$ cat config.mk
export PLATFORM = asap7
export DESIGN_NAME = cnt_seq_ctrl
export DESIGN_NICKNAME = d
export VERILOG_FILES = /design/src/rtl/cnt_seq_ctrl_pkg.sv /design/src/rtl/cnt_seq_rep_cnt.sv /design/src/rtl/cnt_seq_ctrl.sv
export SDC_FILE = /design/constraint.sdc
export NUM_CORES = 1
export LEC_CHECK = 0
export ABC_CLOCK_PERIOD_IN_PS = 490
export BUFFER_PORTS_ARGS = -buffer_cell BUFx2_ASAP7_75t_R
export CAP_MARGIN = 10
export CORE_ASPECT_RATIO = 1.75
export CORE_MARGIN = 0.75
export CORE_UTILIZATION = 53
export CORNER = WC
export CTS_CLUSTER_SIZE = 28
export DETAILED_ROUTE_END_ITERATION = 10
export GPL_ROUTABILITY_DRIVEN = 1
export PLACE_DENSITY = 0.81
export SLEW_MARGIN = 40
export SYNTH_ARGS = -nofsm -noshare
export SYNTH_HDL_FRONTEND = slang
export SYNTH_SLANG_ARGS = --single-unit
$ cat constraint.sdc
# times in ps, capacitances in fF
create_clock -name CLK -period 490 [get_ports CLK]
set_input_delay 49 -clock CLK [delete_from_list [all_inputs] [get_ports CLK]]
set_output_delay 49 -clock CLK [all_outputs]
set_load 1 [all_outputs]
$ cat src/rtl/cnt_seq_ctrl_pkg.sv
// Shared types and encodings for the counter sequence controller.
package cnt_seq_ctrl_pkg;

  typedef enum logic [2:0] {
    ST_IDLE,
    ST_LOAD,
    ST_RUN,
    ST_FIN,
    ST_CLR
  } state_t;

  localparam logic MODE_ONESHOT = 1'b0;
  localparam logic MODE_AUTO    = 1'b1;
  localparam logic DIR_UP       = 1'b0;
  localparam logic DIR_DN       = 1'b1;

endpackage

$ cat src/rtl/cnt_seq_rep_cnt.sv
// Period counter: counts completed periods and flags when the next one is the last.
module cnt_seq_rep_cnt #(
  parameter int REPS_W = 4
) (
  input  logic              CLK,
  input  logic              CDN,
  input  logic              clr,
  input  logic              inc,
  input  logic [REPS_W-1:0] reps,
  output logic              last
);

  logic [REPS_W-1:0] count;
  logic [REPS_W-1:0] count_nxt;

  assign count_nxt = count + REPS_W'(1);
  // A zero repeat count means run forever, so it never matches.
  assign last      = (reps != '0) && (count_nxt == reps);

  // NOTE: sequential state uses non-blocking assignments so every flop samples pre-edge values.
  always_ff @(posedge CLK or negedge CDN) begin
    if (!CDN) begin
      count <= '0;
    end else if (clr) begin
      count <= '0;
    end else if (inc) begin
      count <= count_nxt;
    end
  end

endmodule

$ cat src/rtl/cnt_seq_ctrl.sv
// Sequencer for an external up/down counter chain: load, run, reload, finish, abort-clear.
// Optional build macro CNT_SEQ_CTRL_PINGPONG_EN flips the count direction on every reload.
module cnt_seq_ctrl
  import cnt_seq_ctrl_pkg::*;
#(
  parameter int WIDTH  = 8,
  parameter int REPS_W = 4
) (
  input  logic              CLK,
  input  logic              CDN,
  input  logic              START,
  input  logic              ABORT,
  input  logic              PAUSE,
  input  logic              MODE,
  input  logic              DIR,
  input  logic [WIDTH-1:0]  LDVAL,
  input  logic [REPS_W-1:0] REPS,
  input  logic              TC,
  output logic              CNT_LD,
  output logic              CNT_EN,
  output logic              CNT_DNUP,
  output logic              CNT_CS,
  output logic [WIDTH-1:0]  CNT_D,
  output logic              BUSY,
  output logic              PERIOD,
  output logic              DONE
);

  state_t            state_q, state_d;
  logic [WIDTH-1:0]  sh_ldval;
  logic              sh_dir;
  logic              sh_mode;
  logic [REPS_W-1:0] sh_reps;
  logic              period_q;
  logic              start_take;
  logic              tc_take;
  logic              rep_last;
  logic              finish;
  logic              reload;

  assign start_take = (state_q == ST_IDLE) && START;
  // TC only counts while the counter is actually enabled, and ABORT overrides it.
  assign tc_take    = (state_q == ST_RUN) && !PAUSE && TC && !ABORT;
  assign finish     = (sh_mode == MODE_ONESHOT) || rep_last;
  assign reload     = tc_take && !finish;

  cnt_seq_rep_cnt #(.REPS_W(REPS_W)) u_rep_cnt (
    .CLK  (CLK),
    .CDN  (CDN),
    .clr  (start_take),
    .inc  (tc_take),
    .reps (sh_reps),
    .last (rep_last)
  );

  always_ff @(posedge CLK or negedge CDN) begin
    if (!CDN) begin
      state_q <= ST_IDLE;
    end else begin
      state_q <= state_d;
    end
  end

  always_comb begin
    state_d = state_q;
    case (state_q)
      ST_IDLE: if (START) state_d = ST_LOAD;
      ST_LOAD: state_d = ST_RUN;
      ST_RUN:  if (tc_take) state_d = finish ? ST_FIN : ST_LOAD;
      ST_FIN:  state_d = ST_IDLE;
      ST_CLR:  state_d = ST_IDLE;
      default: state_d = ST_IDLE;
    endcase
    if ((state_q != ST_IDLE) && ABORT) state_d = ST_CLR;
  end

  // NOTE: every combinational output gets a default first so no path can infer a latch.
  always_comb begin
    BUSY     = (state_q != ST_IDLE);
    CNT_LD   = 1'b0;
    CNT_EN   = 1'b0;
    CNT_DNUP = 1'b0;
    CNT_CS   = 1'b0;
    CNT_D    = '0;
    DONE     = 1'b0;
    case (state_q)
      ST_LOAD: begin
        CNT_LD   = 1'b1;
        CNT_D    = sh_ldval;
        CNT_DNUP = sh_dir;
      end
      ST_RUN: begin
        CNT_EN   = !PAUSE;
        CNT_DNUP = sh_dir;
      end
      ST_FIN:  DONE   = 1'b1;
      ST_CLR:  CNT_CS = 1'b1;
      default: ;
    endcase
  end

  assign PERIOD = period_q;

  always_ff @(posedge CLK or negedge CDN) begin
    if (!CDN) begin
      period_q <= 1'b0;
    end else begin
      period_q <= tc_take;
    end
  end

  // Shadow copies keep the sequence immune to input changes after START.
  always_ff @(posedge CLK or negedge CDN) begin
    if (!CDN) begin
      sh_ldval <= '0;
      sh_dir   <= DIR_UP;
      sh_mode  <= MODE_ONESHOT;
      sh_reps  <= '0;
    end else if (start_take) begin
      sh_ldval <= LDVAL;
      sh_dir   <= DIR;
      sh_mode  <= MODE;
      sh_reps  <= REPS;
    end else if (reload) begin
`ifdef CNT_SEQ_CTRL_PINGPONG_EN
      sh_dir   <= ~sh_dir;
`else
      sh_dir   <= sh_dir;
`endif
    end
  end

endmodule

==> results of run 1 <==
## worst min path at each step
stage / from / to / slack, ps / depth (start not counted)
2_1_floorplan: CDN / PERIOD / 21 / 0
3_3_place_gp: CDN / sh_reps[0] / 78 / 1
3_5_place_dp: CDN / sh_reps[0] / 80 / 1
4_1_cts: LDVAL[3] / sh_ldval[3] / 0.06 / 2
5_1_grt: CDN / sh_reps[0] / 13 / 2
6_report: CDN / sh_reps[0] / 13 / 2
## state kept, by name, indices dropped and copies added, names as in the netlist
signal	cells
PERIOD	1
state_q	3
sh_reps	4
sh_dir	1
sh_ldval	8
u_rep_cnt.count	4
sh_mode	1
## critical path, cell delays in order (launching register included)
cell and delay, ps:
DFFASRHQNx1 125, INVx1 31, OR3x2 89, OA21x2 48, NOR2x1 16, BUFx2 30
## area by class of cell
cell class | count | area [sq um] | share of cell area
timing repair buffer | 50 | 3.65 | 0.160
inverter | 13 | 0.569 | 0.0249
sequential | 22 | 8.34 | 0.365
tie | 22 | 0.962 | 0.0421
tap | 54 | 1.57 | 0.0689
clock buffer | 3 | 0.219 | 0.00957
multi-input combinational | 74 | 7.54 | 0.330
## layer usage
metal / up-vias / track usage / share of wire
M3: 73 / 0.185 / 0.55
M2: 671 / 0.145 / 0.31
M5: 0 / 0.0377 / 0.041
M6: 0 / 0 / 0
M7: - / 0 / 0
M1: 488 / - / -
M4: 17 / 0.0237 / 0.091
## placed cells by master, fill, tap and decap left out
cell / count
AOI211x1: 3
OR5x2: 1
OR3x2: 1
BUFx2: 53
NOR2x1: 20
XNOR2x2: 4
NAND2x1: 2
AND4x1: 1
AND4x2: 2
OR3x1: 4
AO21x1: 15
INVx1: 13
TIEHIx1: 22
NAND3x1: 1
OAI21x1: 2
AND2x4: 1
DFFASRHQNx1: 22
OR2x2: 1
OR4x1: 1
AND3x1: 5
AND2x2: 6
NAND2x2: 1
OA21x2: 1
XOR2x2: 1
OR2x4: 1
## cells in the mapped netlist, types with 2 or more instances
cell         instances
AND4x2               2
BUFx3                3
AND3x1               5
NAND2x1              2
BUFx2                3
DFFASRHQNx1         22
AOI211x1             3
OAI21x1              2
AND2x2               6
XNOR2x2              4
AO21x1              15
INVx1               13
OR3x1                5
NOR2x1              20
## power by group
part / total (mW) / leakage [nW] / switching (mW) / internal [mW]
registers: 0.0730 / 47.7 / 0.0145 / 0.0585
logic: 0.0817 / 166 / 0.0392 / 0.0423
clock network: 0.0165 / 2.83 / 0.0115 / 0.00497
total: 0.171 / 216 / 0.0653 / 0.106
## kinds of logic (layout without fill, tap and decap cells)
family	after synthesis	count (layout)
AO/OA/AOI/OAI	21	21
AND/OR/NAND/NOR	48	48
other	1	22
flip-flops	22	22
XOR/XNOR	5	5
buffers and inverters	19	66
## metrics by stage
step	hold slack [ps]	power, mW	cell area, sq um	setup WS [ps]	std cells
CTS	0.0614	0.170	22.2	11.3	229
global placement	78.5	0.151	21.5	78.6	220
finish	13.5	0.171	22.8	32.3	238
detailed placement	79.7	0.153	21.5	64.9	220
global route	12.8	0.178	22.8	18.0	238
floorplan	20.8	0.140	17.9	84.7	137
## timing repair
item	4_1_cts	5_1_grt
setup buffers	0	2
endpoints found under the setup margin	1	1
hold endpoints to repair	27	7
resized for setup	1	0
hold buffers	6	7
==> results by group, run 1 <==
Status
  – Outcome: finished, final reports clean

Worst setup path
  – Required @ worst endpoint: about 440 ps
  – Reg2Reg Setup Slack: 56 ps
  – R2R Path End: u_rep_cnt.count[2]
  – Worst EP arrival: 409 ps
  – WS Path Type: flop to output port
  – CP max FO: 11
  – Worst reg2reg startpoint: state_q[0]
  – Setup crit start: state_q[2]
  – CP Capture Point: CNT_DNUP
  – Element type at the critical path end: output port
  – R2R depth: 5
  – Startpoint types: flop

Floorplanning
  – # rows: 27
  – Die area: 51.9 sq um
  – Die width: 5.78 um
  – Height of the die: 8.98 um
  – Initial core utilization: 0.545
  – Ports: 35
  – CORE AREA: ~31 sq um

Hold path
  – HP Class: primary input to asynchronous set/reset pin

STA
  – Setup Skew: 5.88 ps
  – Max transition margin: 0.467
  – Period utilisation layout: 0.934
  – Worst-margin pin slew: 170 ps
  – Final setup vio count: 0
  – Max-slew violations: 0
  – Fin crit period: 458 ps
  – Setup tns final: 0 ps
  – Final count of hold timing violations: 0
  – Peak Freq: around 2.2 GHz
  – RSZ-0062 raised after global routing: no

Logic synthesis
  – Register area share after synthesis: 0.492
  – Post-synth cell types: 25
  – Mapped Cells: 116
  – Adder-cell share of the synthesized area: 0
  – YS warnings: 1
  – Synth area leaders: DFFASRHQNx1, NOR2x1, AO21x1
  – Main flop type after synthesis: DFFASRHQNx1
  – Post-synthesis xor/xnor area fraction: 0.0473
  – Synth Cell Area: 17.0 sq um
  – Post-synth top area share: 0.492
  – Compound-cell area share of the yosys netlist: 0.128
  – Ys async rst share: 1.00
  – Synth area leader: DFFASRHQNx1
  – Avg Inst Size Synth: 0.146 sq um
  – Post-synthesis simple-gate area fraction: 0.268
  – Post-synthesis register bit count: 22
  – Main combinational cell family by area after synthesis: simple AND/OR/NAND/NOR gates

Placed design
  – HPWL after DPL: 244 um
  – Placer's final routability congestion estimate: between 0.5 and 0.6
  – I/O Buffers: 34

Finish
  – ANT cells: 0
  – Share of post-route cells with drive strength above 1: 0.397
  – Layout area overhead: 34.7%
  – Final Util: 0.735
  – # fillers: 178
  – Nets@finish: 206

Power
  – VDD IR max: about 2.6 mV
  – Pwr/cell area: 7500 nW/um^2
  – Pleak: 216 nW

Detailed routing
  – Vias: between 1000 and 1500
  – M2 WL: 99 um
  – DRT Pass-1 Iters: 3
  – WL/cell: approximately 1.3 um
  – WL M3: approximately 180 um
  – DR DRC count: 0
  – Via-per-instance ratio: 5.25
  – Number of routed nets with antenna violations: 0
  – Iter 0 DRT Violations: 28
  – WL M4: ~29 um
  – Routed WL: between 300 and 400 um

CTS
  – CTS tree: done
  – Longest Clk Path Bufs: 2
  – CTS sink count: 22
  – Clock Pin Slew Worst Setup and Hold Paths: 53 ps
  – H-tree depth: 1
  – Cts bufs inserted: 3
  – Root Buffer Master: BUFx2
  – Clk Latency, worst-skew pair: 69 ps

Global routing
  – GRT overflow: 0
  – Total GRT Usage: 0.0806
  – Pin count of the biggest net entering global routing: 27
  – Number of global-route vias before repair: about 1300
  – First-pass GRT wire length: 530 um

Flow run
  – Max Cap Viol: 0
No activity file was read; power rests on OpenSTA's default activity.
==> run 2, diff against run 1 <==
--- a/config.mk
+++ b/config.mk
@@ -15,8 +15,10 @@
 export CTS_CLUSTER_SIZE = 28
 export DETAILED_ROUTE_END_ITERATION = 10
 export GPL_ROUTABILITY_DRIVEN = 1
-export PLACE_DENSITY = 0.81
+export PLACE_DENSITY = 0.8
 export SLEW_MARGIN = 40
 export SYNTH_ARGS = -nofsm -noshare
 export SYNTH_HDL_FRONTEND = slang
+export SYNTH_HIERARCHICAL = 1
+export SYNTH_MINIMUM_KEEP_SIZE = 0
 export SYNTH_SLANG_ARGS = --single-unit
==> run 2 against run 1 <==
  * Core utilization decreased by 0.21 points
  * Worst setup slack got worse by 18 ps
  * Synthesized area increased by 3.7%
  * Clock power increased by 14%
  * Maximum frequency decreased by 3.7%
  * Flip-flop and latch count unchanged
  * Synthesized cell count increased by 6.9%
  * Critical path depth increased by 3
  * Global-route usage decreased by 0.55 points
  * Sequential power decreased by 8.8%
  * Register-to-register slack got worse by 41 ps
  * Wire length decreased by 1.6%
  * Largest cell class unchanged
  * Highest routed layer unchanged
==> results by group, run 2 <==
Floorplanning
  – Die width: 5.85 um (+1.4%)
  – # rows: 28 (+3.7%)
  – Height of the die: 9.12 um (+1.5%)
  – Initial core utilization: 0.538 (-0.00688)
  – CORE AREA: 32.7 sq um (+5.0%)
  – Ports: 35 (unchanged)
  – Die area: 53.4 sq um (+2.9%)

Finish
  – Nets@finish: 221 (+7.3%)
  – Area of the multi-input gates: 7.77 sq um (+3.1%)
  – Layout area overhead: 36.1%
  – Most common cell after layout, fill and taps aside: BUFx2
  – Largest regs: sh_ldval: 8 flops, sh_reps: 4 flops, u_rep_cnt/count: 4 flops
  – Top reg by flops: sh_ldval
  – Most frequent cells in the layout: BUFx2, NOR2x1, DFFASRHQNx1, TIEHIx1, INVx1
  – Max FFs per register: 8 (unchanged)
  – Final Util: 0.733 (-0.00206)
  – ANT cells: 0 (unchanged)
  – # fillers: 179 (+0.56%)
  – FF/Latch Area: 8.34 sq um (unchanged)
  – Share of post-route cells with drive strength above 1: 0.430 (+0.0333)

CTS
  – Clock Pin Slew Worst Setup and Hold Paths: 62 ps (+9 ps)
  – Longest Clk Path Bufs: 2 (unchanged)
  – CTS sink count: 22 (unchanged)
  – CTS tree: done
  – Cts bufs inserted: 3 (unchanged)
  – H-tree depth: 1 (unchanged)
  – Setup Buffers After CTS: 0 (unchanged)
  – Clk Latency, worst-skew pair: 73 ps (+4 ps)
  – Root Buffer Master: BUFx2

Power
  – Pwr/cell area: 6440 nW/um^2 (-14%)
  – Pleak: 232 nW (+7.2%)
  – Clk pwr share: 0.122 (+0.026)
  – P_sw: 56.9 uW (-13%)
  – Sw Share: 0.370 (-0.0115)
  – Design Power: 154 uW (-10%)
  – Sequential share of power: 0.433 (+0.006)
  – Internal power: 96.8 uW (-8.5%)
  – Proportion of power drawn by combinational gates: 0.445 (-0.032)
  – VDD IR max: 2.69 mV (+2.4%)

STA
  – RSZ-0062 raised after global routing: no
  – Peak Freq: 2.10 GHz (-3.7%)
  – Max transition margin: 0.547 (+0.0799)
  – Final count of hold timing violations: 0 (unchanged)
  – Fin crit period: 476 ps (+17.8 ps)
  – Period utilisation layout: 0.970 (+0.0364)
  – Max-slew violations: 0 (unchanged)
  – Final setup vio count: 0 (unchanged)
  – Setup Skew: 7.91 ps (+2.03 ps)
  – Setup tns final: 0 ps (unchanged)
  – Worst-margin pin slew: 145 ps (-25.6 ps)

Placed design
  – HPWL after DPL: 251 um (+3.0%)
  – Placer's final routability congestion estimate: 0.525 (+0.67%)
  – I/O Buffers: 34 (unchanged)

Logic synthesis
  – YS warnings: 33 (+32)
  – Synth cell count leaders: NOR2x1, DFFASRHQNx1, INVx1
  – Top-count cell post-synth: NOR2x1
  – Mapped Cells: 124 (+6.9%)
  – Post-synthesis register bit count: 22 (unchanged)
  – Register area share after synthesis: 0.474 (-0.0175)
  – Synth area leader: DFFASRHQNx1
  – Post-synth top area share: 0.474 (-0.0175)
  – Post-synth cell types: 27 (+8.0%)
  – Avg Inst Size Synth: 0.142 sq um (-3.0%)
  – Synth area leaders: DFFASRHQNx1, NOR2x1, INVx1
  – Synth Cell Area: 17.6 sq um (+3.7%)
  – Main flop type after synthesis: DFFASRHQNx1
  – Ys async rst share: 1.00 (unchanged)

Global routing
  – Number of global-route vias before repair: 1284 (+1.7%)
  – GRT overflow: 0 (unchanged)
  – First-pass GRT wire length: 516 um (-2.6%)
  – Pin count of the biggest net entering global routing: 23 (-15%)
  – Total GRT Usage: 0.0752 (-0.00547)

Worst setup path
  – Startpoint types: flop
  – Setup crit start: state_q[0]
  – Element type at the critical path end: flop
  – WS Path Type: flop to flop
  – Required @ worst endpoint: 537 ps (+96 ps)
  – R2R Path End: u_rep_cnt/count[3]
  – Worst EP arrival: 522 ps (+113 ps)
  – CP cell instances: NAND2x2, OR2x4, OR4x1, INVx1, INVx1, OR4x2, XOR2x2, AND2x2
  – R2R depth: 8 (+3)
  – CP max FO: 3 (-8)
  – Largest stage delay, worst path: 111 ps (-14 ps)
  – CP top delay family: simple AND/OR/NAND/NOR gates
  – Reg2Reg Setup Slack: 14 ps (-41 ps)
  – Critical-path top delay cell: DFFASRHQNx1
  – Crit. path cell count: 8 (+3)
  – Worst reg2reg startpoint: state_q[0]
  – Most used cell, CP: INVx1
  – Buf/Inv on CP: 2 (unchanged)
  – CP Capture Point: u_rep_cnt/count[3]

Detailed routing
  – DR DRC count: 0 (unchanged)
  – WL M4: 21 um (-28%)
  – Routed WL: 314 um (-1.6%)
  – WL M3: 183 um (+3.4%)
  – WL/cell: 1.23 um (-8.5%)
  – Vias: 1270 (+1.7%)
  – Via-per-instance ratio: 4.96 (-5.5%)
  – Iter 0 DRT Violations: 8 (-71%)
  – DRT Pass-1 Iters: 2 (-1)
  – M2 WL: 94 um (-5.1%)
  – Number of routed nets with antenna violations: 0 (unchanged)

Hold path
  – HP Class: primary input to flop

Status
  – Outcome: finished, final reports clean

Flow run
  – Max Cap Viol: 0 (unchanged)
-- run 2: tightest hold or removal path, stage by stage --
cell and delay, ps:
BUFx2 22, OR4x1 26, AOI21x1 14
-- run 2: through the flow --
step	setup WS, ps	cells	hold slack, ps	area [sq um]
finish	14.5	256	4.30	23.9
global route	6.18	256	2.68	23.9
CTS	8.62	251	0.221	23.5
detailed placement	25.9	237	80.2	22.5
global placement	29.9	237	79.6	22.5
floorplan	1.25	144	20.8	18.5
-- run 2: layout make-up --
| class | instances | area share |
|---|---|---|
| Clock buffer | 3 | 0.00914 |
| Multi-Input combinational cell | 77 | 0.325 |
| Tap cell | 56 | 0.0683 |
| Sequential cell | 22 | 0.349 |
| Clock inverter | 1 | 0.00305 |
| Timing Repair Buffer | 56 | 0.171 |
| Tie cell | 22 | 0.0402 |
| Inverter | 19 | 0.0347 |
-- run 2: how the worst min path moves through the flow --
stage | start | end | slack (ps) | cells after the start
2_1_floorplan | CDN | PERIOD | 21 | 0
3_3_place_gp | CDN | sh_ldval[3] | 80 | 1
3_5_place_dp | CDN | sh_ldval[3] | 80 | 1
4_1_cts | LDVAL[4] | sh_ldval[4] | 0.2 | 2
5_1_grt | ABORT | state_q[2] | 3 | 3
6_report | ABORT | state_q[0] | 4 | 3
-- run 2: power by group through the flow --
stage | Clock [mW] | Combinational [mW] | Sequential [mW]
final | 0.0188 | 0.0685 | 0.0666
after global routing | 0.0201 | 0.0725 | 0.0676
after CTS | 0.0188 | 0.0683 | 0.0668
after detailed placement | 0 | 0.0670 | 0.0678
after global placement | 0 | 0.0654 | 0.0675
after floorplan | 0 | 0.0542 | 0.0679
-- run 2: kinds of logic (layout without fill, tap and decap cells) --
logic type,Yosys count,after routing,synth area share
and+or+nand+nor,53,53,0.284
buffers and inverters,23,79,0.0796
DFF,22,22,0.474
AOI/OAI and AO/OA,19,19,0.112
xor gates and xnor gates,5,5,0.0456
other,2,22,0.00498
-- run 2: routing by layer --
layer,up-vias,GRT usage,share of wire
M1,523,-,-
M2,677,0.129,0.30
M3,50,0.172,0.58
M4,20,0.0200,0.067
M5,0,0.0398,0.045
M6,0,0,0
M7,-,0,0
-- run 2: what timing repair did --
action,CTS,global route
gates resized for setup,0,1
setup endpoints to repair,0,9
endpoints found under the hold margin,31,5
hold buffers,10,5
